This design was run with a modified .lib file in place of the original IHP SG13G2 PDK's. Gate delays, capacitances and power were changed (see the excerpt below), so these are not the results of the original IHP SG13G2. The PDK's .lef, .gds and wire RC files are unchanged.

### src/rtl/ts4231_configurator.sv
// TS4231 configurator: wakes the light-to-digital chip, writes its 14-bit
// configuration word over the E/D pins, reads it back to verify, then puts
// the chip into WATCH mode and releases both pins for the pulse decoder.
module ts4231_configurator #(
  parameter int          PHASE_CYCLES  = 8,
  parameter int          SETTLE_CYCLES = 256,
  parameter logic [13:0] CONFIG_WORD   = 14'h392B,
  parameter int          MAX_RETRY     = 3
) (
  input  logic        clk,
  input  logic        reset,
  input  logic        e_in,
  input  logic        d_in,
  output logic        e_out,
  output logic        e_oe,
  output logic        d_out,
  output logic        d_oe,
  output logic        configured,
  output logic        failed,
  output logic [13:0] readback,
  output logic [1:0]  retry_cnt
);

  localparam int PW = (PHASE_CYCLES > 1) ? $clog2(PHASE_CYCLES) : 1;
  localparam int SW = (SETTLE_CYCLES > 1) ? $clog2(SETTLE_CYCLES) : 1;

  typedef enum logic [3:0] {
    S_WAIT_BUS, S_WAKE, S_CHECK_SLEEP, S_CFG_START, S_WR_DIR, S_WR_BIT,
    S_CFG_STOP, S_RD_DIR, S_RD_BIT, S_VERIFY, S_WATCH_ENTER, S_RETRY,
    S_DONE, S_FAIL
  } state_t;

  state_t        state_q, state_d;
  logic [PW-1:0] phase_q, phase_d;
  logic [1:0]    step_q, step_d;
  logic [3:0]    bit_q, bit_d;
  logic [SW-1:0] settle_q, settle_d;
  logic          rd_q, rd_d;
  logic [13:0]   readback_q, readback_d;
  logic [1:0]    retry_q, retry_d;
  logic          configured_q, configured_d;
  logic          failed_q, failed_d;
  logic          e_meta_q, e_sync_q, d_meta_q, d_sync_q;
  logic          phase_end;

  assign phase_end  = (phase_q == PW'(PHASE_CYCLES - 1));
  assign configured = configured_q;
  assign failed     = failed_q;
  assign readback   = readback_q;
  assign retry_cnt  = retry_q;

  // Two-flop synchronizers for the asynchronous pad inputs.
  always_ff @(posedge clk) begin
    if (reset) begin
      e_meta_q <= 1'b0;
      e_sync_q <= 1'b0;
      d_meta_q <= 1'b0;
      d_sync_q <= 1'b0;
    end else begin
      e_meta_q <= e_in;
      e_sync_q <= e_meta_q;
      d_meta_q <= d_in;
      d_sync_q <= d_meta_q;
    end
  end

  // State register and sequencing counters.
  always_ff @(posedge clk) begin
    if (reset) begin
      state_q      <= S_WAIT_BUS;
      phase_q      <= '0;
      step_q       <= '0;
      bit_q        <= '0;
      settle_q     <= '0;
      rd_q         <= 1'b0;
      readback_q   <= '0;
      retry_q      <= '0;
      configured_q <= 1'b0;
      failed_q     <= 1'b0;
    end else begin
      state_q      <= state_d;
      phase_q      <= phase_d;
      step_q       <= step_d;
      bit_q        <= bit_d;
      settle_q     <= settle_d;
      rd_q         <= rd_d;
      readback_q   <= readback_d;
      retry_q      <= retry_d;
      configured_q <= configured_d;
      failed_q     <= failed_d;
    end
  end

  // Next-state logic: every bus step lasts one phase; step_q walks the sub-steps of a state.
  always_comb begin
    state_d      = state_q;
    step_d       = step_q;
    bit_d        = bit_q;
    settle_d     = '0;
    rd_d         = rd_q;
    readback_d   = readback_q;
    retry_d      = retry_q;
    configured_d = configured_q;
    failed_d     = failed_q;
    case (state_q)
      S_WAIT_BUS: begin
        rd_d = 1'b0;
        if (d_sync_q) begin
          if (settle_q == SW'(SETTLE_CYCLES - 1)) state_d = S_WAKE;
          else settle_d = settle_q + SW'(1);
        end
      end
      S_WAKE: if (phase_end) state_d = S_CHECK_SLEEP;
      S_CHECK_SLEEP: if (phase_end) state_d = (e_sync_q && d_sync_q) ? S_CFG_START : S_RETRY;
      S_CFG_START: if (phase_end) begin
        if (step_q == 2'd2) state_d = rd_q ? S_RD_DIR : S_WR_DIR;
        else step_d = step_q + 2'd1;
      end
      S_WR_DIR: if (phase_end) begin
        if (step_q == 2'd1) begin
          state_d = S_WR_BIT;
          bit_d   = 4'd13;
        end else step_d = step_q + 2'd1;
      end
      S_WR_BIT: if (phase_end) begin
        if (step_q == 2'd2) begin
          if (bit_q == 4'd0) state_d = S_CFG_STOP;
          else begin
            bit_d  = bit_q - 4'd1;
            step_d = 2'd0;
          end
        end else step_d = step_q + 2'd1;
      end
      S_CFG_STOP: if (phase_end) begin
        if (step_q == 2'd2) begin
          if (rd_q) state_d = S_VERIFY;
          else begin
            state_d = S_CFG_START;
            rd_d    = 1'b1;
          end
        end else step_d = step_q + 2'd1;
      end
      S_RD_DIR: if (phase_end) begin
        state_d = S_RD_BIT;
        bit_d   = 4'd13;
      end
      S_RD_BIT: if (phase_end) begin
        if (step_q == 2'd0) begin
          readback_d[bit_q] = d_sync_q;
          if (bit_q == 4'd0) state_d = S_CFG_STOP;
          else step_d = 2'd1;
        end else begin
          bit_d  = bit_q - 4'd1;
          step_d = 2'd0;
        end
      end
      S_VERIFY: state_d = (readback_q == CONFIG_WORD) ? S_WATCH_ENTER : S_RETRY;
      S_WATCH_ENTER: if (phase_end) begin
        if (step_q == 2'd1) begin
          state_d      = S_DONE;
          configured_d = 1'b1;
        end else step_d = 2'd1;
      end
      S_RETRY: begin
        if (int'(retry_q) < MAX_RETRY) begin
          retry_d = retry_q + 2'd1;
          state_d = S_WAIT_BUS;
        end else begin
          failed_d = 1'b1;
          state_d  = S_FAIL;
        end
      end
      default: state_d = state_q;
    endcase
    if (state_d != state_q) step_d = 2'd0;
    phase_d = (phase_end || (state_d != state_q)) ? '0 : phase_q + PW'(1);
  end

  // Pin drive decode; oe and level come from the same registers so they always change together.
  always_comb begin
    e_oe  = 1'b0;
    e_out = 1'b0;
    d_oe  = 1'b0;
    d_out = 1'b0;
    case (state_q)
      S_WAKE: begin
        e_oe  = 1'b1;
        e_out = 1'b1;
      end
      S_CFG_START: begin
        e_oe  = 1'b1;
        d_oe  = 1'b1;
        e_out = (step_q != 2'd2);
        d_out = (step_q == 2'd0);
      end
      S_WR_DIR: begin
        e_oe  = 1'b1;
        d_oe  = 1'b1;
        e_out = (step_q == 2'd0);
      end
      S_WR_BIT: begin
        e_oe  = 1'b1;
        d_oe  = 1'b1;
        e_out = (step_q == 2'd1);
        d_out = CONFIG_WORD[bit_q];
      end
      S_CFG_STOP: begin
        e_oe  = 1'b1;
        d_oe  = 1'b1;
        e_out = (step_q != 2'd0);
        d_out = (step_q == 2'd2);
      end
      S_RD_DIR, S_VERIFY: begin
        e_oe  = 1'b1;
        d_oe  = 1'b1;
        e_out = 1'b1;
        d_out = 1'b1;
      end
      S_RD_BIT: begin
        e_oe  = 1'b1;
        e_out = (step_q == 2'd1);
      end
      S_WATCH_ENTER: begin
        e_oe  = 1'b1;
        d_oe  = 1'b1;
        d_out = (step_q == 2'd0);
      end
      default: begin
        e_oe = 1'b0;
        d_oe = 1'b0;
      end
    endcase
  end

endmodule

### config.mk
export PLATFORM = ihp-sg13g2
export DESIGN_NAME = ts4231_configurator
export DESIGN_NICKNAME = d
export VERILOG_FILES = /design/src/rtl/ts4231_configurator.sv
export SDC_FILE = /design/constraint.sdc
export NUM_CORES = 1
export LEC_CHECK = 0
export BUFFER_PORTS_ARGS = -buffer_cell sg13g2_buf_4
export CAP_MARGIN = 30
export CORE_MARGIN = 17
export CORE_UTILIZATION = 29
export CTS_CLUSTER_SIZE = 7
export DETAILED_ROUTE_END_ITERATION = 8
export LIB_FILES = /design/modified/sg13g2_stdcell_typ_1p20V_25C.lib
export PLACE_DENSITY = 0.55
export SLEW_MARGIN = 25
export SYNTH_ARGS = -nofsm -noshare
export SYNTH_HDL_FRONTEND = slang
export SYNTH_SLANG_ARGS = --single-unit
### constraint.sdc
create_clock -name clk -period 2.1 [get_ports clk]
set_input_delay 0.21 -clock clk [delete_from_list [all_inputs] [get_ports clk]]
set_output_delay 0.21 -clock clk [all_outputs]
set_load 0.01 [all_outputs]
### ihp-sg13g2_excerpts/config.mk
# From ihp-sg13g2/config.mk (excerpt)
# A value set with ?= is a default, which the design's own settings replace.
export DONT_USE_CELLS += \
sg13g2_lgcp_1 \
sg13g2_sighold \
sg13g2_slgcp_1 \
sg13g2_dfrbp_2
export CORE_MARGIN ?= 17.5
export PLACE_DENSITY ?= 0.65
export MIN_ROUTING_LAYER    ?= Metal2
export MAX_ROUTING_LAYER    ?= Metal5
### ihp-sg13g2_excerpts/tech.lef
# From ihp-sg13g2/lef/sg13g2_tech.lef (excerpt)
LAYER Metal2
  TYPE ROUTING ;
  DIRECTION VERTICAL ;
  PITCH 0.48 ;
  WIDTH 0.20 ;
END Metal2
LAYER Metal3
  TYPE ROUTING ;
  DIRECTION HORIZONTAL ;
  PITCH 0.42 ;
  WIDTH 0.20 ;
END Metal3
LAYER Metal4
  TYPE ROUTING ;
  DIRECTION VERTICAL ;
  PITCH 0.48 ;
  WIDTH 0.20 ;
END Metal4
LAYER Metal5
  TYPE ROUTING ;
  DIRECTION HORIZONTAL ;
  PITCH 0.42 ;
  WIDTH 0.20 ;
END Metal5
# From ihp-sg13g2/lef/sg13g2_stdcell.lef (excerpt)
SITE CoreSite
  CLASS CORE ;
  SIZE 0.48 BY 3.78 ;
END CoreSite
### ihp-sg13g2_excerpts/setRC.tcl
# From ihp-sg13g2/setRC.tcl (excerpt)
# Resistance in kohm and capacitance in pF, per um of wire. Final timing uses extracted values instead.
set_layer_rc -layer Metal2 -resistance 2.53519E-03 -capacitance 1.69121E-04
set_layer_rc -layer Metal3 -resistance 1.54329E-03 -capacitance 1.82832E-04
set_layer_rc -layer Metal4 -resistance 6.31424E-04 -capacitance 1.66454E-04
set_layer_rc -layer Metal5 -resistance 6.84051E-04 -capacitance 8.57431E-05
set_wire_rc -signal -resistance 2.07259E-03 -capacitance 1.73072E-04
set_wire_rc -clock -resistance 2.48603E-03 -capacitance 1.44812E-04
### ihp-sg13g2_excerpts/modified/cells.lib
/* Modified .lib (not the original IHP SG13G2 values) */
/* Excerpt of the modified library that the flow read. It holds, for a selection of cell families,
   the type with the most total area after synthesis of run 1. Some cells of the worst setup path
   after synthesis of run 1 are included. Some of that path's arcs have their delay table, with only
   the index points near the path's slews and loads. Where several tables fit an arc's edges, the
   slowest sets its delay; tables that set no delay on this path are left out. Further tables are
   examples, with their first few index points only. Other cells, attributes and tables are omitted.
   */
/* /design/modified/sg13g2_stdcell_typ_1p20V_25C.lib (modified) */
library (sg13g2_stdcell_typ_1p20V_25C) {
  delay_model : table_lookup;
  capacitive_load_unit (1,pf);
  leakage_power_unit : "1pW";
  time_unit : "1ns";
  voltage_unit : "1V";
  nom_voltage : 1.2;
  power_lut_template (POWER_7x7ds1) {
    variable_1 : input_transition_time;
    variable_2 : total_output_net_capacitance;
  }
  lu_table_template (TIMING_DELAY_7x7ds1) {
    variable_1 : input_net_transition;
    variable_2 : total_output_net_capacitance;
  }
  power_lut_template (passive_POWER_7x1ds1) {
    variable_1 : input_transition_time;
  }
  cell (sg13g2_a21oi_1) {
    area : 9.072;
    cell_leakage_power : 136.228;
    pin (Y) {
      direction : "output";
      function : "!((A1*A2)+B1)";
    }
    pin (A1) {
      direction : "input";
      capacitance : 0.00316462;
      rise_capacitance : 0.00313522;
      fall_capacitance : 0.00319402;
    }
    pin (A2) {
      direction : "input";
      capacitance : 0.00320196;
      rise_capacitance : 0.00325061;
      fall_capacitance : 0.00315332;
    }
    pin (B1) {
      direction : "input";
      capacitance : 0.0030222;
      rise_capacitance : 0.00309624;
      fall_capacitance : 0.00294818;
    }
  }
  cell (sg13g2_a221oi_1) {
    area : 14.5152;
    pin (Y) {
      direction : "output";
      function : "!((A1*A2)+(B1*B2)+C1)";
      timing () {
        related_pin : "A2";
        timing_sense : negative_unate;
        timing_type : combinational;
        when : "(A1 * B1 * !B2 * !C1)";
        cell_rise (TIMING_DELAY_7x7ds1) {
          index_1 ("0.0186, 0.0966, 0.174, 0.3294");
          index_2 ("0.001, 0.0234");
          values ( \
            "0.131669, 0.35329", \
            "0.165266, 0.388281", \
            "0.188089, 0.414276", \
            "0.222252, 0.461248" \
          );
        }
      }
    }
    pin (A1) {
      direction : "input";
      capacitance : 0.00311488;
      rise_capacitance : 0.00308831;
      fall_capacitance : 0.00314144;
    }
    pin (A2) {
      direction : "input";
      capacitance : 0.00315259;
      rise_capacitance : 0.0032033;
      fall_capacitance : 0.0031019;
    }
    pin (B1) {
      direction : "input";
      capacitance : 0.00307076;
      rise_capacitance : 0.00306202;
      fall_capacitance : 0.00307949;
    }
    pin (B2) {
      direction : "input";
      capacitance : 0.00317162;
      rise_capacitance : 0.00323951;
      fall_capacitance : 0.00310374;
    }
    pin (C1) {
      direction : "input";
      capacitance : 0.0029987;
      rise_capacitance : 0.00308004;
      fall_capacitance : 0.00291735;
    }
  }
  cell (sg13g2_and2_1) {
    area : 9.072;
    cell_leakage_power : 189.902;
    pin (X) {
      direction : "output";
      function : "(A*B)";
    }
    pin (A) {
      direction : "input";
      capacitance : 0.00274596;
      rise_capacitance : 0.00274792;
      fall_capacitance : 0.002744;
    }
    pin (B) {
      direction : "input";
      capacitance : 0.00273901;
      rise_capacitance : 0.00279666;
      fall_capacitance : 0.00268136;
    }
  }
  cell (sg13g2_and3_2) {
    area : 12.7008;
    pin (X) {
      direction : "output";
      function : "(A*B*C)";
      timing () {
        related_pin : "A";
        timing_sense : positive_unate;
        timing_type : combinational;
        cell_rise (TIMING_DELAY_7x7ds1) {
          index_1 ("0.0186, 0.0966");
          index_2 ("0.001, 0.0468, 0.078");
          values ( \
            "0.177053, 0.31701, 0.389331", \
            "0.231764, 0.372774, 0.444571" \
          );
        }
      }
    }
    pin (A) {
      direction : "input";
      capacitance : 0.00275882;
      rise_capacitance : 0.00275479;
      fall_capacitance : 0.00276285;
    }
    pin (B) {
      direction : "input";
      capacitance : 0.00272588;
      rise_capacitance : 0.0027765;
      fall_capacitance : 0.00267526;
    }
    pin (C) {
      direction : "input";
      capacitance : 0.00273007;
      rise_capacitance : 0.00279284;
      fall_capacitance : 0.0026673;
    }
  }
  cell (sg13g2_buf_1) {
    area : 7.2576;
    cell_leakage_power : 116.936;
    pin (X) {
      direction : "output";
      function : "A";
      timing () {
        related_pin : "A";
        timing_sense : positive_unate;
        timing_type : combinational;
        cell_rise (TIMING_DELAY_7x7ds1) {
          index_1 ("0.0186, 0.0966");
          index_2 ("0.001, 0.0234");
          values ( \
            "0.0492039, 0.114162", \
            "0.0821446, 0.147736" \
          );
        }
      }
    }
    pin (A) {
      direction : "input";
      capacitance : 0.00239919;
      rise_capacitance : 0.00243029;
      fall_capacitance : 0.00236809;
    }
  }
  cell (sg13g2_dfrbpq_1) {
    area : 48.9888;
    cell_leakage_power : 546.252;
    pin (Q) {
      direction : "output";
      function : "IQ";
      timing () {
        related_pin : "CLK";
        timing_sense : non_unate;
        timing_type : rising_edge;
        cell_rise (TIMING_DELAY_7x7ds1) {
          index_1 ("0.0186, 0.0966, 0.174");
          index_2 ("0.001, 0.0234, 0.039");
          values ( \
            "0.129739, 0.183891, 0.219844", \
            "0.160923, 0.215553, 0.251601", \
            "0.182228, 0.236757, 0.272797" \
          );
        }
      }
    }
    pin (CLK) {
      direction : "input";
      capacitance : 0.0034344;
      rise_capacitance : 0.00368199;
      fall_capacitance : 0.00314555;
      internal_power () {
        rise_power (passive_POWER_7x1ds1) {
          index_1 ("0.0186, 0.0966, 0.174");
          values ( \
            "0.0079537, 0.00767556, 0.00769457" \
          );
        }
      }
    }
    pin (D) {
      direction : "input";
      capacitance : 0.00176033;
      rise_capacitance : 0.00174782;
      fall_capacitance : 0.00177285;
    }
    pin (RESET_B) {
      direction : "input";
      capacitance : 0.00630746;
      rise_capacitance : 0.00631977;
      fall_capacitance : 0.00629719;
    }
    ff (IQ,IQN) {
      clear : "RESET_B'";
      clocked_on : "CLK";
      next_state : "D";
    }
  }
  cell (sg13g2_inv_1) {
    area : 5.4432;
    cell_leakage_power : 103.325;
    pin (Y) {
      direction : "output";
      function : "!(A)";
      timing () {
        related_pin : "A";
        timing_sense : negative_unate;
        timing_type : combinational;
        cell_rise (TIMING_DELAY_7x7ds1) {
          index_1 ("0.0186, 0.0966, 0.174");
          index_2 ("0.001, 0.0234");
          values ( \
            "0.0185082, 0.0764072", \
            "0.0358501, 0.114641", \
            "0.0445134, 0.144927" \
          );
        }
      }
    }
    pin (A) {
      direction : "input";
      capacitance : 0.0025807;
      rise_capacitance : 0.00262728;
      fall_capacitance : 0.00253414;
    }
  }
  cell (sg13g2_mux2_1) {
    area : 18.144;
    cell_leakage_power : 231.559;
    pin (X) {
      direction : "output";
      function : "(!S*A0)+(S*A1)";
      timing () {
        related_pin : "A0";
        timing_sense : positive_unate;
        timing_type : combinational;
        cell_rise (TIMING_DELAY_7x7ds1) {
          index_1 ("0.0186, 0.0966");
          index_2 ("0.001, 0.0234, 0.039");
          values ( \
            "0.113533, 0.215019, 0.278809", \
            "0.164568, 0.266532, 0.330461" \
          );
        }
      }
    }
    pin (A0) {
      direction : "input";
      capacitance : 0.00316983;
      rise_capacitance : 0.00321823;
      fall_capacitance : 0.00312141;
    }
    pin (A1) {
      direction : "input";
      capacitance : 0.00328846;
      rise_capacitance : 0.00333667;
      fall_capacitance : 0.00324024;
    }
    pin (S) {
      direction : "input";
      capacitance : 0.00575735;
      rise_capacitance : 0.00581011;
      fall_capacitance : 0.00570459;
    }
  }
  cell (sg13g2_nand2_1) {
    area : 7.2576;
    cell_leakage_power : 137.305;
    pin (Y) {
      direction : "output";
      function : "!(A*B)";
    }
    pin (A) {
      direction : "input";
      capacitance : 0.00282821;
      rise_capacitance : 0.00286909;
      fall_capacitance : 0.00278734;
    }
    pin (B) {
      direction : "input";
      capacitance : 0.00291856;
      rise_capacitance : 0.00303411;
      fall_capacitance : 0.002803;
    }
  }
  cell (sg13g2_nand3_1) {
    area : 9.072;
    pin (Y) {
      direction : "output";
      function : "!(A*B*C)";
      timing () {
        related_pin : "C";
        timing_sense : negative_unate;
        timing_type : combinational;
        cell_fall (TIMING_DELAY_7x7ds1) {
          index_1 ("0.0186, 0.0966, 0.174");
          index_2 ("0.001, 0.0234, 0.039");
          values ( \
            "0.0742964, 0.250267, 0.371076", \
            "0.107761, 0.290892, 0.412348", \
            "0.129856, 0.325238, 0.448295" \
          );
        }
      }
    }
    pin (A) {
      direction : "input";
      capacitance : 0.00282217;
      rise_capacitance : 0.00285743;
      fall_capacitance : 0.00278692;
    }
    pin (B) {
      direction : "input";
      capacitance : 0.0029493;
      rise_capacitance : 0.00305261;
      fall_capacitance : 0.00284599;
    }
    pin (C) {
      direction : "input";
      capacitance : 0.00291959;
      rise_capacitance : 0.00303825;
      fall_capacitance : 0.00280093;
    }
  }
  cell (sg13g2_nand4_1) {
    area : 10.8864;
    pin (Y) {
      direction : "output";
      function : "!(A*B*C*D)";
      timing () {
        related_pin : "B";
        timing_sense : negative_unate;
        timing_type : combinational;
        cell_fall (TIMING_DELAY_7x7ds1) {
          index_1 ("0.0966, 0.174");
          index_2 ("0.001, 0.0234");
          values ( \
            "0.126236, 0.365593", \
            "0.150197, 0.405074" \
          );
        }
      }
      timing () {
        related_pin : "D";
        timing_sense : negative_unate;
        timing_type : combinational;
        cell_fall (TIMING_DELAY_7x7ds1) {
          index_1 ("0.0186, 0.0966, 0.174");
          index_2 ("0.001, 0.0234");
          values ( \
            "0.107843, 0.339157", \
            "0.141432, 0.37698", \
            "0.16445, 0.407467" \
          );
        }
      }
    }
    pin (A) {
      direction : "input";
      capacitance : 0.00281361;
      rise_capacitance : 0.00284442;
      fall_capacitance : 0.00278279;
    }
    pin (B) {
      direction : "input";
      capacitance : 0.00295013;
      rise_capacitance : 0.00304484;
      fall_capacitance : 0.00285542;
    }
    pin (C) {
      direction : "input";
      capacitance : 0.00296849;
      rise_capacitance : 0.00307565;
      fall_capacitance : 0.00286133;
    }
    pin (D) {
      direction : "input";
      capacitance : 0.00293935;
      rise_capacitance : 0.00305884;
      fall_capacitance : 0.00281987;
    }
  }
  cell (sg13g2_nor2_1) {
    area : 7.2576;
    cell_leakage_power : 86.2404;
    pin (Y) {
      direction : "output";
      function : "!(A+B)";
      timing () {
        related_pin : "A";
        timing_sense : negative_unate;
        timing_type : combinational;
        cell_rise (TIMING_DELAY_7x7ds1) {
          index_1 ("0.0186, 0.0966");
          index_2 ("0.001, 0.0234, 0.039");
          values ( \
            "0.0377531, 0.155625, 0.236426", \
            "0.0590495, 0.183636, 0.264709" \
          );
        }
      }
      internal_power () {
        related_pin : "B";
        rise_power (POWER_7x7ds1) {
          index_1 ("0.0186, 0.0966");
          index_2 ("0.001, 0.0234, 0.039");
          values ( \
            "0.00154586, 0.001835, 0.00183673", \
            "0.00148813, 0.00165971, 0.00168429" \
          );
        }
      }
    }
    pin (A) {
      direction : "input";
      capacitance : 0.00398329;
      rise_capacitance : 0.00394596;
      fall_capacitance : 0.00402063;
    }
    pin (B) {
      direction : "input";
      capacitance : 0.00382397;
      rise_capacitance : 0.00392053;
      fall_capacitance : 0.0037274;
    }
  }
  cell (sg13g2_o21ai_1) {
    area : 9.072;
    cell_leakage_power : 164.632;
    pin (Y) {
      direction : "output";
      function : "!((A1+A2)*B1)";
      timing () {
        related_pin : "A1";
        timing_sense : negative_unate;
        timing_type : combinational;
        cell_rise (TIMING_DELAY_7x7ds1) {
          index_1 ("0.0186, 0.0966, 0.174");
          index_2 ("0.001, 0.0234");
          values ( \
            "0.0594889, 0.199028", \
            "0.08486, 0.227868", \
            "0.101357, 0.252551" \
          );
        }
      }
      internal_power () {
        related_pin : "B1";
        rise_power (POWER_7x7ds1) {
          index_1 ("0.0186, 0.0966, 0.174");
          index_2 ("0.001, 0.0234");
          values ( \
            "0.00191602, 0.00249704", \
            "0.0017425, 0.00223001", \
            "0.00191025, 0.00206635" \
          );
        }
      }
    }
    pin (A1) {
      direction : "input";
      capacitance : 0.00404586;
      rise_capacitance : 0.00415702;
      fall_capacitance : 0.0039347;
    }
    pin (A2) {
      direction : "input";
      capacitance : 0.00400872;
      rise_capacitance : 0.00423305;
      fall_capacitance : 0.00378439;
    }
    pin (B1) {
      direction : "input";
      capacitance : 0.00385156;
      rise_capacitance : 0.00395954;
      fall_capacitance : 0.00374357;
    }
  }
  cell (sg13g2_or4_1) {
    area : 14.5152;
    cell_leakage_power : 96.805;
    pin (X) {
      direction : "output";
      function : "(A+B+C+D)";
      timing () {
        related_pin : "A";
        timing_sense : positive_unate;
        timing_type : combinational;
        cell_rise (TIMING_DELAY_7x7ds1) {
          index_1 ("0.0186, 0.0966");
          index_2 ("0.001, 0.0234, 0.039");
          values ( \
            "0.0992985, 0.201671, 0.266623", \
            "0.162626, 0.264773, 0.329747" \
          );
        }
      }
    }
    pin (A) {
      direction : "input";
      capacitance : 0.00269136;
      rise_capacitance : 0.00270506;
      fall_capacitance : 0.00267767;
    }
    pin (B) {
      direction : "input";
      capacitance : 0.00259704;
      rise_capacitance : 0.00263354;
      fall_capacitance : 0.00256054;
    }
    pin (C) {
      direction : "input";
      capacitance : 0.00256297;
      rise_capacitance : 0.00261598;
      fall_capacitance : 0.00250996;
    }
    pin (D) {
      direction : "input";
      capacitance : 0.00247758;
      rise_capacitance : 0.00258603;
      fall_capacitance : 0.00236913;
    }
  }
  cell (sg13g2_tiehi) {
    area : 7.2576;
    cell_leakage_power : 74.3246;
    pin (L_HI) {
      direction : "output";
      function : "1";
    }
  }
  cell (sg13g2_xor2_1) {
    area : 14.5152;
    cell_leakage_power : 166.335;
    pin (X) {
      direction : "output";
      function : "(A^B)";
      timing () {
        related_pin : "A";
        timing_sense : non_unate;
        timing_type : combinational;
        cell_rise (TIMING_DELAY_7x7ds1) {
          index_1 ("0.0186, 0.0966, 0.174");
          index_2 ("0.001, 0.0234");
          values ( \
            "0.0933747, 0.303161", \
            "0.13887, 0.35579", \
            "0.166712, 0.400092" \
          );
        }
      }
    }
    pin (A) {
      direction : "input";
      capacitance : 0.00540055;
      rise_capacitance : 0.00546483;
      fall_capacitance : 0.00533627;
    }
    pin (B) {
      direction : "input";
      capacitance : 0.00482747;
      rise_capacitance : 0.00490376;
      fall_capacitance : 0.00475118;
    }
  }
}
The following results are with the modified .lib, not the original.
## Use of the excerpt's cells after synthesis of run 1

Cells by type:

| library cell | number | area (um^2) |
|---|---|---|
| dfrbpq_1 | 45 | 2204.5 |
| nor2_1 | 58 | 420.9 |
| o21ai_1 | 38 | 344.7 |
| a21oi_1 | 30 | 272.2 |
| nand2_1 | 34 | 246.8 |
| and2_1 | 21 | 190.5 |
| mux2_1 | 10 | 181.4 |
| buf_1 | 18 | 130.6 |
| nand3_1 | 14 | 127.0 |
| nand4_1 | 9 | 98.0 |
| a221oi_1 | 6 | 87.1 |
| xor2_1 | 6 | 87.1 |
| inv_1 | 9 | 49.0 |
| or4_1 | 3 | 43.5 |
| and3_2 | 1 | 12.7 |
| tiehi | 1 | 7.3 |
| types not in the excerpt (17) | 81 | 881.5 |
| all cells | 384 | 5384.8 |

## Worst setup path after synthesis of run 1, arc by arc

OpenSTA, ideal clock, no wires.

- Kind: register to register
- Clock arrival at the launching flip-flop: 0.0000 ns

Arcs:

| library cell | timing arc | edges | input transition (ns) | load (pF) | cell delay (ns) |
|---|---|---|---|---|---|
| dfrbpq_1 | CLK->Q | rise->rise | 0.0000 | 0.0177 | 0.1627 |
| and3_2 | A->X | rise->rise | 0.0676 | 0.0085 | 0.2345 |
| nand3_1 | C->Y | rise->fall | 0.0711 | 0.0031 | 0.1138 |
| a221oi_1 | A2->Y | fall->rise | 0.0759 | 0.0058 | 0.2038 |
| nand4_1 | B->Y | rise->fall | 0.1592 | 0.0060 | 0.2024 |
| a221oi_1 | A2->Y | fall->rise | 0.1532 | 0.0031 | 0.2027 |
| nand4_1 | D->Y | rise->fall | 0.1252 | 0.0187 | 0.3384 |
| a21oi_1 | B1->Y | fall->rise | 0.3085 | 0.0018 | 0.1263 |

- Data arrival time: 1.5847 ns
- Required time: 1.9830 ns
- Path slack: 0.3983 ns

The following results are with the modified .lib, not the original.
==> flow_metrics.py, run 1 <==
metrics = {
    "die": {
        "core-area_sq_um": 18000,
        "die_h_um": 170,
        "fp-row-count": 35,
        "die_area_sq_um": 29000,
        "start_util_pct": 30.0,
        "floorplan.io_pins": 26,
        "well_tap_count": 0,
        "floorplan.die.width_um": 170,
    },
    "clock_network": {
        "cts.sink_count": 45,
        "cts_resized": 0,
        "clk_latency_ps": 240,
        "postCtsSetupRepairBufs": 0,
        "clk_pin_slew_worst_paths_ps": 50,
        "ctsHoldBuffers": 0,
        "cts_root_buf": "buf_4",
        "cts_max_level": 3,
        "cts_tree": "done",
        "clock_tree.buffer_depth": 2,
        "tritoncts.num_buffers": 9,
    },
    "timing": {
        "period_needed_ps": 1880,
        "setup_viol_count_final": 0,
        "hold_violations_final": 0,
        "worst_pin_slew_ps": 410,
        "fin_skew_ps": 4.73,
        "timing.setup.tns_ps": 0,
        "final_critical_path_share_of_the_clock_period_pct": 89.3,
        "drv_fanout": 0,
        "whs_ps": 114,
        "maxSlewHeadroom_pct": 83.7,
        "rsz0062_at_grt": "false",
        "fmaxAchievable_mhz": 533,
        "report.final.slew_viol_count": 0,
    },
    "placement": {
        "io_buffer_count": 25,
        "gp_routability_congestion": 0.474,
        "hpwlAfterDp_mm": 8.92,
        "numPlacedInstances": 472,
    },
    "drt": {
        "routed-wl-metal4_um": 460,
        "wl_per_cell_um": 23.0,
        "detail_route.wirelength_mm": 11.1,
        "drt-initial-drc-count": 133,
        "vias": 2896,
        "drc": 0,
        "wl_metal2_mm": 5.60,
        "final_antenna_net_count": 0,
        "total_length_of_routed_metal3_wires_mm": 5.06,
        "route.detailed.vias_per_inst": 5.98,
        "drtPass1Iterations": 4,
    },
    "min_path": {
        "min-delay-path-class": "input port to flop",
        "hold_path_depth": 2,
    },
    "synthesis": {
        "synth.area.top_cells": "dfrbpq_1 (41%), nor2_1 (7.8%), o21ai_1 (6.4%)",
        "yosysSeqAreaShare_pct": 40.9,
        "synthesis.instances": 384,
        "average_cell_area_after_synthesis_sq_um": 14.0,
        "synthesis.area_sq_um": 5390,
        "synth.yosys.warnings": 1,
        "yosys.area.top_type_share_pct": 40.9,
        "ys_seq_elements": 45,
        "most_area_hungry_cell_type_in_the_yosys_netlist": "dfrbpq_1",
        "yosysUniqueCellTypes": 33,
    },
    "finish": {
        "area_growth_pct": 18.2,
        "antenna_cells_inserted": 0,
        "layout-drive-gt1-share_pct": 9.09,
        "final_cells": 484,
        "finalNetCount": 487,
        "final_core_util_pct": 35.4,
    },
    "global_routing": {
        "grtUsagemetal2_pct": 13.5,
        "antenna_found_initial": 0,
        "globalRoutemetal3Util_pct": 8.82,
        "final_global_route_overflow_total": 0,
        "gr-usage-metal4_pct": 0,
        "grtUsageTotal_pct": 5.45,
        "grt_max_degree": 9,
        "grt_pass1_wl_mm": 18.0,
        "vias_in_the_first_global_route": 2924,
        "grt.busiest_layer": "Metal2",
    },
    "pwr": {
        "static-leakage-power_uw": 0.937,
        "comb_power_share_pct": 4.1,
        "power.share.switching_pct": 20.8,
        "power_per_unit_of_standard_cell_area_nw_per_um2": 199,
        "seqPwrFrac_pct": 66.6,
        "max-vdd-ir-drop_mv": 7.56,
        "power.total_uw": 1270,
        "net-switching-power_uw": 264,
        "cellInternalPower_uw": 1000,
        "clkPwrFrac_pct": 29.3,
    },
    "run_status": {
        "outcome": "finished clean",
    },
    "worst_setup_path": {
        "crit_path_max_fanout": 6,
        "timing.critical_path.to_type": "flop",
        "setup.worst_path.start_class": "flop",
        "data_required_time_of_the_worst_path_ps": 2240,
        "worstSetupPathType": "flop to flop",
        "worst_r2r_path_depth": 8,
        "crit_arrival_ps": 2020,
    },
    "job": {
        "drv_cap": 0,
    },
}
sequential cells by signal, indices dropped and copies added (netlist names), named ones only:
name        flops
state_q         4
configured      1
retry_cnt       2
e_sync_q        1
failed          1
rd_q            1
settle_q        8
readback       14
d_meta_q        1
d_sync_q        1
e_meta_q        1
step_q          2
bit_q           4
phase_q         3
path summary, 6_finish.rpt:
kind / start / endpoint / slack [ps]
worst min-delay path: reset / e_sync_q$_SDFF_PP0_ / 110
worst min register to register: e_meta_q$_SDFF_PP0_ / e_sync_q$_SDFF_PP0_ / 220
worst max-delay path: step_q[0]$_SDFFE_PP0P_ / readback[11]$_SDFFE_PP0P_ / 220
worst max register to register: step_q[0]$_SDFFE_PP0P_ / readback[11]$_SDFFE_PP0P_ / 220
power groups by stage:
stage / clock, uW / combinational, uW / sequential, uW
finish: 371 / 52.6 / 845
global route: 420 / 60.1 / 844
CTS: 385 / 52.2 / 845
detailed placement: 0 / 52.0 / 857
global placement: 0 / 51.5 / 856
floorplan: 0 / 38.3 / 855
cell usage in the layout, fill, tap and decap left out, types with 14 or more instances in the layout:
cell,Yosys,layout
tiehi,1,45
o21ai_1,38,38
buf_1,18,42
buf_4,1,37
nand3_1,14,14
a21oi_1,30,30
nor2_1,58,58
nand2_1,34,34
and2_1,21,21
dfrbpq_1,45,45
cells in the mapped netlist:
library cell	instances
nor2_1	58
o21ai_1	38
inv_1	9
and3_1	3
nor2b_1	13
buf_1	18
nor2b_2	3
a22oi_1	8
and2_1	21
mux2_1	10
xnor2_1	5
nand3_1	14
or3_1	1
nor3_1	9
or4_1	3
nand4_1	9
nand3b_1	2
tiehi	1
and4_1	3
a221oi_1	6
xor2_1	6
nor4_1	6
nand2_2	1
or2_1	4
a21o_1	7
buf_4	1
and3_2	1
nand2b_1	9
a21oi_1	30
nand2_1	34
buf_2	5
nor4_2	1
dfrbpq_1	45
per-layer routing:
metal	vias to the layer above	share of wire, %
Metal5	-	0
Metal4	0	4.1
Metal3	64	45
Metal2	1307	50
Metal1	1525	-
stage by stage:
stage	instance area, sq um	worst slack (ps)
final	6360	224
after global routing	6360	37.2
after CTS	6360	240
after detailed placement	6190	253
after global placement	6190	246
after floorplan	5700	398
critical path, stage by stage (launching register included):
cell,delay [ps]
dfrbpq_1,210
nor4_1,380
nand2_1,250
nor2_1,160
buf_1,140
nand2_2,160
nor2_1,100
mux2_1,250
and2_1,130
kinds of logic (layout without fill, tap and decap cells):
group | count (synthesis) | in the layout | share of synthesized area (%)
XOR/XNOR | 11 | 11 | 2.97
AO/OA/AOI/OAI | 89 | 89 | 16.3
buffers and inverters | 33 | 89 | 4.45
AND/OR/NAND/NOR | 195 | 195 | 31.8
other | 1 | 45 | 0.135
multiplexers | 10 | 10 | 3.37
flip-flops | 45 | 45 | 40.9
area by class of cell:
| type | count | area [sq um] |
|---|---|---|
| Timing Repair Buffer | 68 | 677 |
| Sequential cell | 45 | 2200 |
| Clock buffer | 12 | 174 |
| Fill cell | 1216 | 11600 |
| Tie cell | 45 | 327 |
| Inverter | 9 | 49.0 |
| Multi-Input combinational cell | 305 | 2930 |
Power figures use the tool's default switching activity.
==> run 2: changes to the inputs <==
--- a/config.mk
+++ b/config.mk
@@ -5,14 +5,14 @@
 export SDC_FILE = /design/constraint.sdc
 export NUM_CORES = 1
 export LEC_CHECK = 0
-export BUFFER_PORTS_ARGS = -buffer_cell sg13g2_buf_4
+export BUFFER_PORTS_ARGS = -buffer_cell sg13g2_buf_2
 export CAP_MARGIN = 30
 export CORE_MARGIN = 17
 export CORE_UTILIZATION = 29
 export CTS_CLUSTER_SIZE = 7
 export DETAILED_ROUTE_END_ITERATION = 8
 export LIB_FILES = /design/modified/sg13g2_stdcell_typ_1p20V_25C.lib
-export PLACE_DENSITY = 0.55
+export PLACE_DENSITY = 0.56
 export SLEW_MARGIN = 25
 export SYNTH_ARGS = -nofsm -noshare
 export SYNTH_HDL_FRONTEND = slang
==> constraint.sdc (replaced) <==
create_clock -name clk -period 1.7 [get_ports clk]
set_input_delay 0.17 -clock clk [delete_from_list [all_inputs] [get_ports clk]]
set_output_delay 0.17 -clock clk [all_outputs]
set_load 0.01 [all_outputs]
The following results are with the modified .lib, not the original.
==> run 2 against run 1 <==
Net effect:
- cell count grew 8.7%
- clock-buffer cell count unchanged
- highest routed layer unchanged
- non-clock buffer count is 42 higher
- fmax up 11%
- first-iteration DRC count increased by 33%
- utilization grew 1.6 points
- wire length grew 3.3%
- final area rose by 4.6%
- critical path type unchanged
- register-to-register slack got worse by 220 ps
- critical path depth unchanged
==> flow_metrics.py, run 2 (synthesized netlist as in run 1, its figures left out) <==
metrics = {
    "run_status": {
        "outcome": "finished clean",
    },
    "pwr": {
        "power.share.switching_pct": 21.2,
        "clkPwrFrac_pct": 29.3,
        "static-leakage-power_uw": 0.920,
        "max-vdd-ir-drop_mv": 5.43,
        "net-switching-power_uw": 334,
        "seqPwrFrac_pct": 66.0,
        "comb_power_share_pct": 4.7,
        "cellInternalPower_uw": 1240,
        "power_per_unit_of_standard_cell_area_nw_per_um2": 237,
    },
    "timing": {
        "fin_skew_ps": 10.8,
        "report.final.slew_viol_count": 0,
        "worst_pin_slew_ps": 235,
        "timing.setup.tns_ps": 0,
        "fmaxAchievable_mhz": 591,
        "final_critical_path_share_of_the_clock_period_pct": 99.6,
        "maxSlewHeadroom_pct": 90.6,
        "whs_ps": 71.7,
        "setup_viol_count_final": 0,
        "period_needed_ps": 1690,
        "rsz0062_at_grt": "true",
        "drv_fanout": 0,
        "hold_violations_final": 0,
    },
    "finish": {
        "final_core_util_pct": 37.1,
        "mostFrequentLayoutCells": "buf_1 (73), nor2_1 (56), tiehi (45)",
        "largest_reg_flops": 14,
        "final_cells": 526,
        "mostFrequentLayoutCell": "buf_1",
        "area_growth_pct": 23.7,
        "area_of_combinational_cells_with_multiple_inputs_sq_um": 3010,
        "ff_latch_area_sq_um": 2210,
        "fill_cells": 1186,
        "antenna_cells_inserted": 0,
        "finalNetCount": 529,
        "layout-drive-gt1-share_pct": 13.1,
    },
    "worst_setup_path": {
        "crit_arrival_ps": 1830,
        "worstSetupPathType": "flop to flop",
        "data_required_time_of_the_worst_path_ps": 1830,
        "crit_path_max_fanout": 5,
        "timing.critical_path.to_type": "flop",
        "setup.worst_path.start_class": "flop",
    },
    "clock_network": {
        "cts_root_buf": "buf_4",
        "ctsHoldBuffers": 0,
        "cts.sink_count": 45,
        "clk_latency_ps": 240,
        "cts_max_level": 3,
        "clock_tree.buffer_depth": 2,
        "clk_pin_slew_worst_paths_ps": 60,
        "tritoncts.num_buffers": 9,
        "cts_tree": "done",
    },
    "die": {
        "die_h_um": 170,
        "floorplan.die.width_um": 170,
        "fp-row-count": 35,
        "floorplan.io_pins": 26,
        "die_area_sq_um": 29000,
        "start_util_pct": 30.0,
        "core-area_sq_um": 18000,
        "well_tap_count": 0,
    },
    "drt": {
        "wl_metal2_mm": 5.81,
        "drtPass1Iterations": 4,
        "routed-wl-metal4_um": 471,
        "route.detailed.vias_per_inst": 5.73,
        "final_antenna_net_count": 0,
        "detail_route.wirelength_mm": 11.5,
        "wl_per_cell_um": 21.8,
        "drc": 0,
        "total_length_of_routed_metal3_wires_mm": 5.20,
        "dr.max_layer_used": "Metal4",
        "drt-initial-drc-count": 177,
        "vias": 3016,
    },
    "global_routing": {
        "vias_in_the_first_global_route": 3117,
        "grt_max_degree": 9,
        "antenna_found_initial": 0,
        "final_global_route_overflow_total": 0,
        "grt_pass1_wl_mm": 18.9,
        "grtUsageTotal_pct": 5.66,
    },
    "min_path": {
        "min-delay-path-class": "input port to flop",
    },
    "placement": {
        "io_buffer_count": 25,
        "numPlacedInstances": 509,
        "hpwlAfterDp_mm": 9.31,
        "gp_routability_congestion": 0.506,
    },
    "job": {
        "drv_cap": 0,
    },
}
run 2: cell types whose count changed in the layout (fill, tap and decap cells not counted), sizes merged:
cell,before,now
buf,80,122
run 2: layer usage:
metal	GRT usage, %	vias up
Metal5	0	-
Metal4	0.0470	0
Metal3	9.33	77
Metal2	13.7	1339
Metal1	-	1600
run 2: stage by stage:
stage                     total power (uW)  cell area [sq um]  setup slack (ps)
after global placement                1130               6350              40.8
after detailed placement              1130               6350              7.07
final                                 1580               6660              7.13
after CTS                             1600               6540             0.546
after floorplan                       1100               5700              25.0
after global routing                  1650               6660              -124
run 2: timing repair:
| item | CTS | global route |
|---|---|---|
| setup buffers | 1 | 4 |
| endpoints found under the setup margin | 3 | 20 |
| pin swaps | 2 | 14 |
| gates resized for setup | 0 | 19 |
run 2: worst paths after layout:
| path | startpoint | cells after the start | to | slack [ps] |
|---|---|---|---|---|
| max | phase_q[0]$_SDFF_PP0_ | 8 | step_q[1]$_SDFFE_PP0P_ | 7 |
| min | d_in | 2 | d_meta_q$_SDFF_PP0_ | 70 |
| max reg2reg | phase_q[0]$_SDFF_PP0_ | 8 | step_q[1]$_SDFFE_PP0P_ | 7 |
| min reg2reg | e_meta_q$_SDFF_PP0_ | 1 | e_sync_q$_SDFF_PP0_ | 220 |
run 2: layout make-up:
cell class / count / area share (%)
Tie cell: 45 / 4.90
Multi-Input combinational cell: 305 / 45.2
Timing Repair Buffer: 110 / 13.4
Sequential cell: 45 / 33.2
Clock buffer: 12 / 2.62
Inverter: 9 / 0.736
run 2: critical path, stage by stage (launching register included):
cell	delay, ps
dfrbpq_1	160
and3_2	260
nand3_1	120
a221oi_1	230
nand4_1	210
a221oi_1	230
nand4_1	180
buf_2	140
a21oi_1	80
run 2: power groups by stage:
stage	clock network (uW)	logic (uW)	registers, uW
5_1_grt	526	83.2	1040
4_1_cts	489	71.4	1040
2_1_floorplan	0	47.2	1060
3_5_place_dp	0	71.0	1060
6_report	463	73.6	1040
3_3_place_gp	0	71.0	1060
==> run 3: changes to the inputs <==
--- a/config.mk
+++ b/config.mk
@@ -12,7 +12,7 @@
 export CTS_CLUSTER_SIZE = 7
 export DETAILED_ROUTE_END_ITERATION = 8
 export LIB_FILES = /design/modified/sg13g2_stdcell_typ_1p20V_25C.lib
-export PLACE_DENSITY = 0.56
+export PLACE_DENSITY = 0.45
 export SLEW_MARGIN = 25
 export SYNTH_ARGS = -nofsm -noshare
 export SYNTH_HDL_FRONTEND = slang
The following results are with the modified .lib, not the original.
==> run 3 against run 2 <==
Net effect:
- cell count increased by 4.2%
- worst setup slack gained 3.2 ps
- flip-flop and latch count did not move
- critical endpoint is now step_q[0]$_SDFFE_PP0P_
- largest cell class unchanged
==> flow_metrics.py, run 3 (synthesized netlist as in run 1, its figures left out) <==
metrics = {
    "global_routing": {
        "grt_max_degree": 9,
        "final_global_route_overflow_total": 0,
        "antenna_found_initial": 0,
        "vias_in_the_first_global_route": 3278,
        "grtUsageTotal_pct": 6.23,
        "grt_pass1_wl_mm": 20.5,
    },
    "drt": {
        "drt-initial-drc-count": 147,
        "drc": 0,
        "drtPass1Iterations": 4,
        "final_antenna_net_count": 0,
        "detail_route.wirelength_mm": 12.8,
        "route.detailed.vias_per_inst": 5.72,
        "vias": 3136,
        "wl_per_cell_um": 23.3,
    },
    "timing": {
        "maxSlewHeadroom_pct": 89.8,
        "fin_skew_ps": 7.98,
        "timing.setup.tns_ps": 0,
        "period_needed_ps": 1690,
        "final_critical_path_share_of_the_clock_period_pct": 99.4,
        "rsz0062_at_grt": "true",
        "fmaxAchievable_mhz": 592,
        "drv_fanout": 0,
        "setup_viol_count_final": 0,
        "report.final.slew_viol_count": 0,
        "hold_violations_final": 0,
        "whs_ps": 64.1,
        "worst_pin_slew_ps": 255,
    },
    "placement": {
        "numPlacedInstances": 525,
        "io_buffer_count": 25,
        "hpwlAfterDp_mm": 10.2,
        "gp_routability_congestion": 0.501,
    },
    "die": {
        "well_tap_count": 0,
        "floorplan.die.width_um": 170,
        "die_h_um": 170,
        "start_util_pct": 30.0,
        "fp-row-count": 35,
        "floorplan.io_pins": 26,
        "core-area_sq_um": 18000,
        "die_area_sq_um": 29000,
    },
    "pwr": {
        "comb_power_share_pct": 4.7,
        "power_per_unit_of_standard_cell_area_nw_per_um2": 232,
        "cellInternalPower_uw": 1240,
        "net-switching-power_uw": 351,
        "seqPwrFrac_pct": 65.2,
        "max-vdd-ir-drop_mv": 2.03,
        "clkPwrFrac_pct": 30.1,
        "static-leakage-power_uw": 0.895,
        "power.share.switching_pct": 22.0,
    },
    "worst_setup_path": {
        "worstSetupPathType": "flop to flop",
        "critPathMaxStageDelay_ps": 280,
        "crit_path_max_fanout": 5,
        "data_required_time_of_the_worst_path_ps": 1830,
        "crit_slowest_cell": "or4_1",
        "setup.worst_path.start_class": "flop",
        "crit_arrival_ps": 1820,
        "timing.critical_path.cells": "buf_1 > nand3_1 > buf_1 > buf_1 > or4_1 > nand3_1 > or3_1 > nand4_1 > buf_4 > nor3_2",
        "timing.critical_path.to_type": "flop",
        "critical-path-top-cell-by-count": "buf_1",
    },
    "finish": {
        "largest_reg_flops": 14,
        "area_of_combinational_cells_with_multiple_inputs_sq_um": 3000,
        "final_cells": 548,
        "layout-drive-gt1-share_pct": 12.6,
        "mostFrequentLayoutCells": "buf_1 (95), nor2_1 (57), tiehi (45)",
        "area_growth_pct": 27.4,
        "fill_cells": 1217,
        "mostFrequentLayoutCell": "buf_1",
        "ff_latch_area_sq_um": 2210,
        "antenna_cells_inserted": 0,
        "finalNetCount": 551,
    },
    "clock_network": {
        "clk_pin_slew_worst_paths_ps": 60,
        "cts_root_buf": "buf_4",
        "cts_tree": "done",
        "cts.sink_count": 45,
        "cts_max_level": 3,
        "clock_tree.buffer_depth": 2,
        "tritoncts.num_buffers": 9,
        "ctsHoldBuffers": 0,
        "clk_latency_ps": 240,
    },
    "job": {
        "drv_cap": 0,
    },
    "min_path": {
        "min-delay-path-class": "input port to flop",
    },
    "run_status": {
        "outcome": "finished clean",
    },
}
run 3: cell count changes in the layout (fill, tap and decap cells not counted), sizes merged:
cell	change
buf	+22
run 3: through the flow:
stage / util [%] / instance area [sq um] / worst slack (ps) / power [uW]
finish: 38.2 / 6860 / 10.4 / 1600
global route: 38.2 / 6860 / -113 / 1670
CTS: 37.6 / 6760 / 0.610 / 1620
floorplan: - / 5700 / 25.0 / 1100
detailed placement: 36.3 / 6530 / -56.0 / 1130
global placement: 36.3 / 6530 / -19.3 / 1130
run 3: per-layer routing:
| layer | GRT usage, % | wire (um) | up-vias |
|---|---|---|---|
| Metal1 | - | - | 1650 |
| Metal2 | 14.8 | 6370 | 1418 |
| Metal3 | 10.6 | 5970 | 68 |
| Metal4 | 0.0470 | 445 | 0 |
| Metal5 | 0 | 0 | - |
run 3: path summary, 6_finish.rpt:
| path | from | to | slack [ps] | cells after the start |
|---|---|---|---|---|
| max reg2reg | phase_q[0]$_SDFF_PP0_ | step_q[0]$_SDFFE_PP0P_ | 10 | 10 |
| min reg2reg | d_meta_q$_SDFF_PP0_ | d_sync_q$_SDFF_PP0_ | 230 | 1 |
| max | phase_q[0]$_SDFF_PP0_ | step_q[0]$_SDFFE_PP0P_ | 10 | 10 |
| min | d_in | d_meta_q$_SDFF_PP0_ | 60 | 2 |
run 3: power groups by stage:
stage	logic, uW	registers (uW)	clock network, uW
floorplan	47.2	1060	0
global placement	73.4	1060	0
detailed placement	72.9	1060	0
CTS	73.7	1040	504
global route	85.9	1040	548
finish	75.5	1040	480
run 3: area by class of cell:
type | count | area share [%]
repair buffers | 132 | 16.0
inverters | 9 | 0.740
clock buffers | 12 | 2.54
flip-flops and latches | 45 | 32.2
tie cells | 45 | 4.76
multi-input cells | 305 | 43.8
run 3: repair_timing:
action                     4_1_cts  5_1_grt
gates resized for setup          5       12
pin swaps                        7        6
setup buffers                    5        6
gates cloned                     0        0
setup endpoints to repair        6       17
run 3: worst max-delay path, delay by kind of cell, from the launching register on:
family,cells,cell delay [ps]
AND/OR/NAND/NOR,6,990
buffers and inverters,4,430
flip-flops,1,160
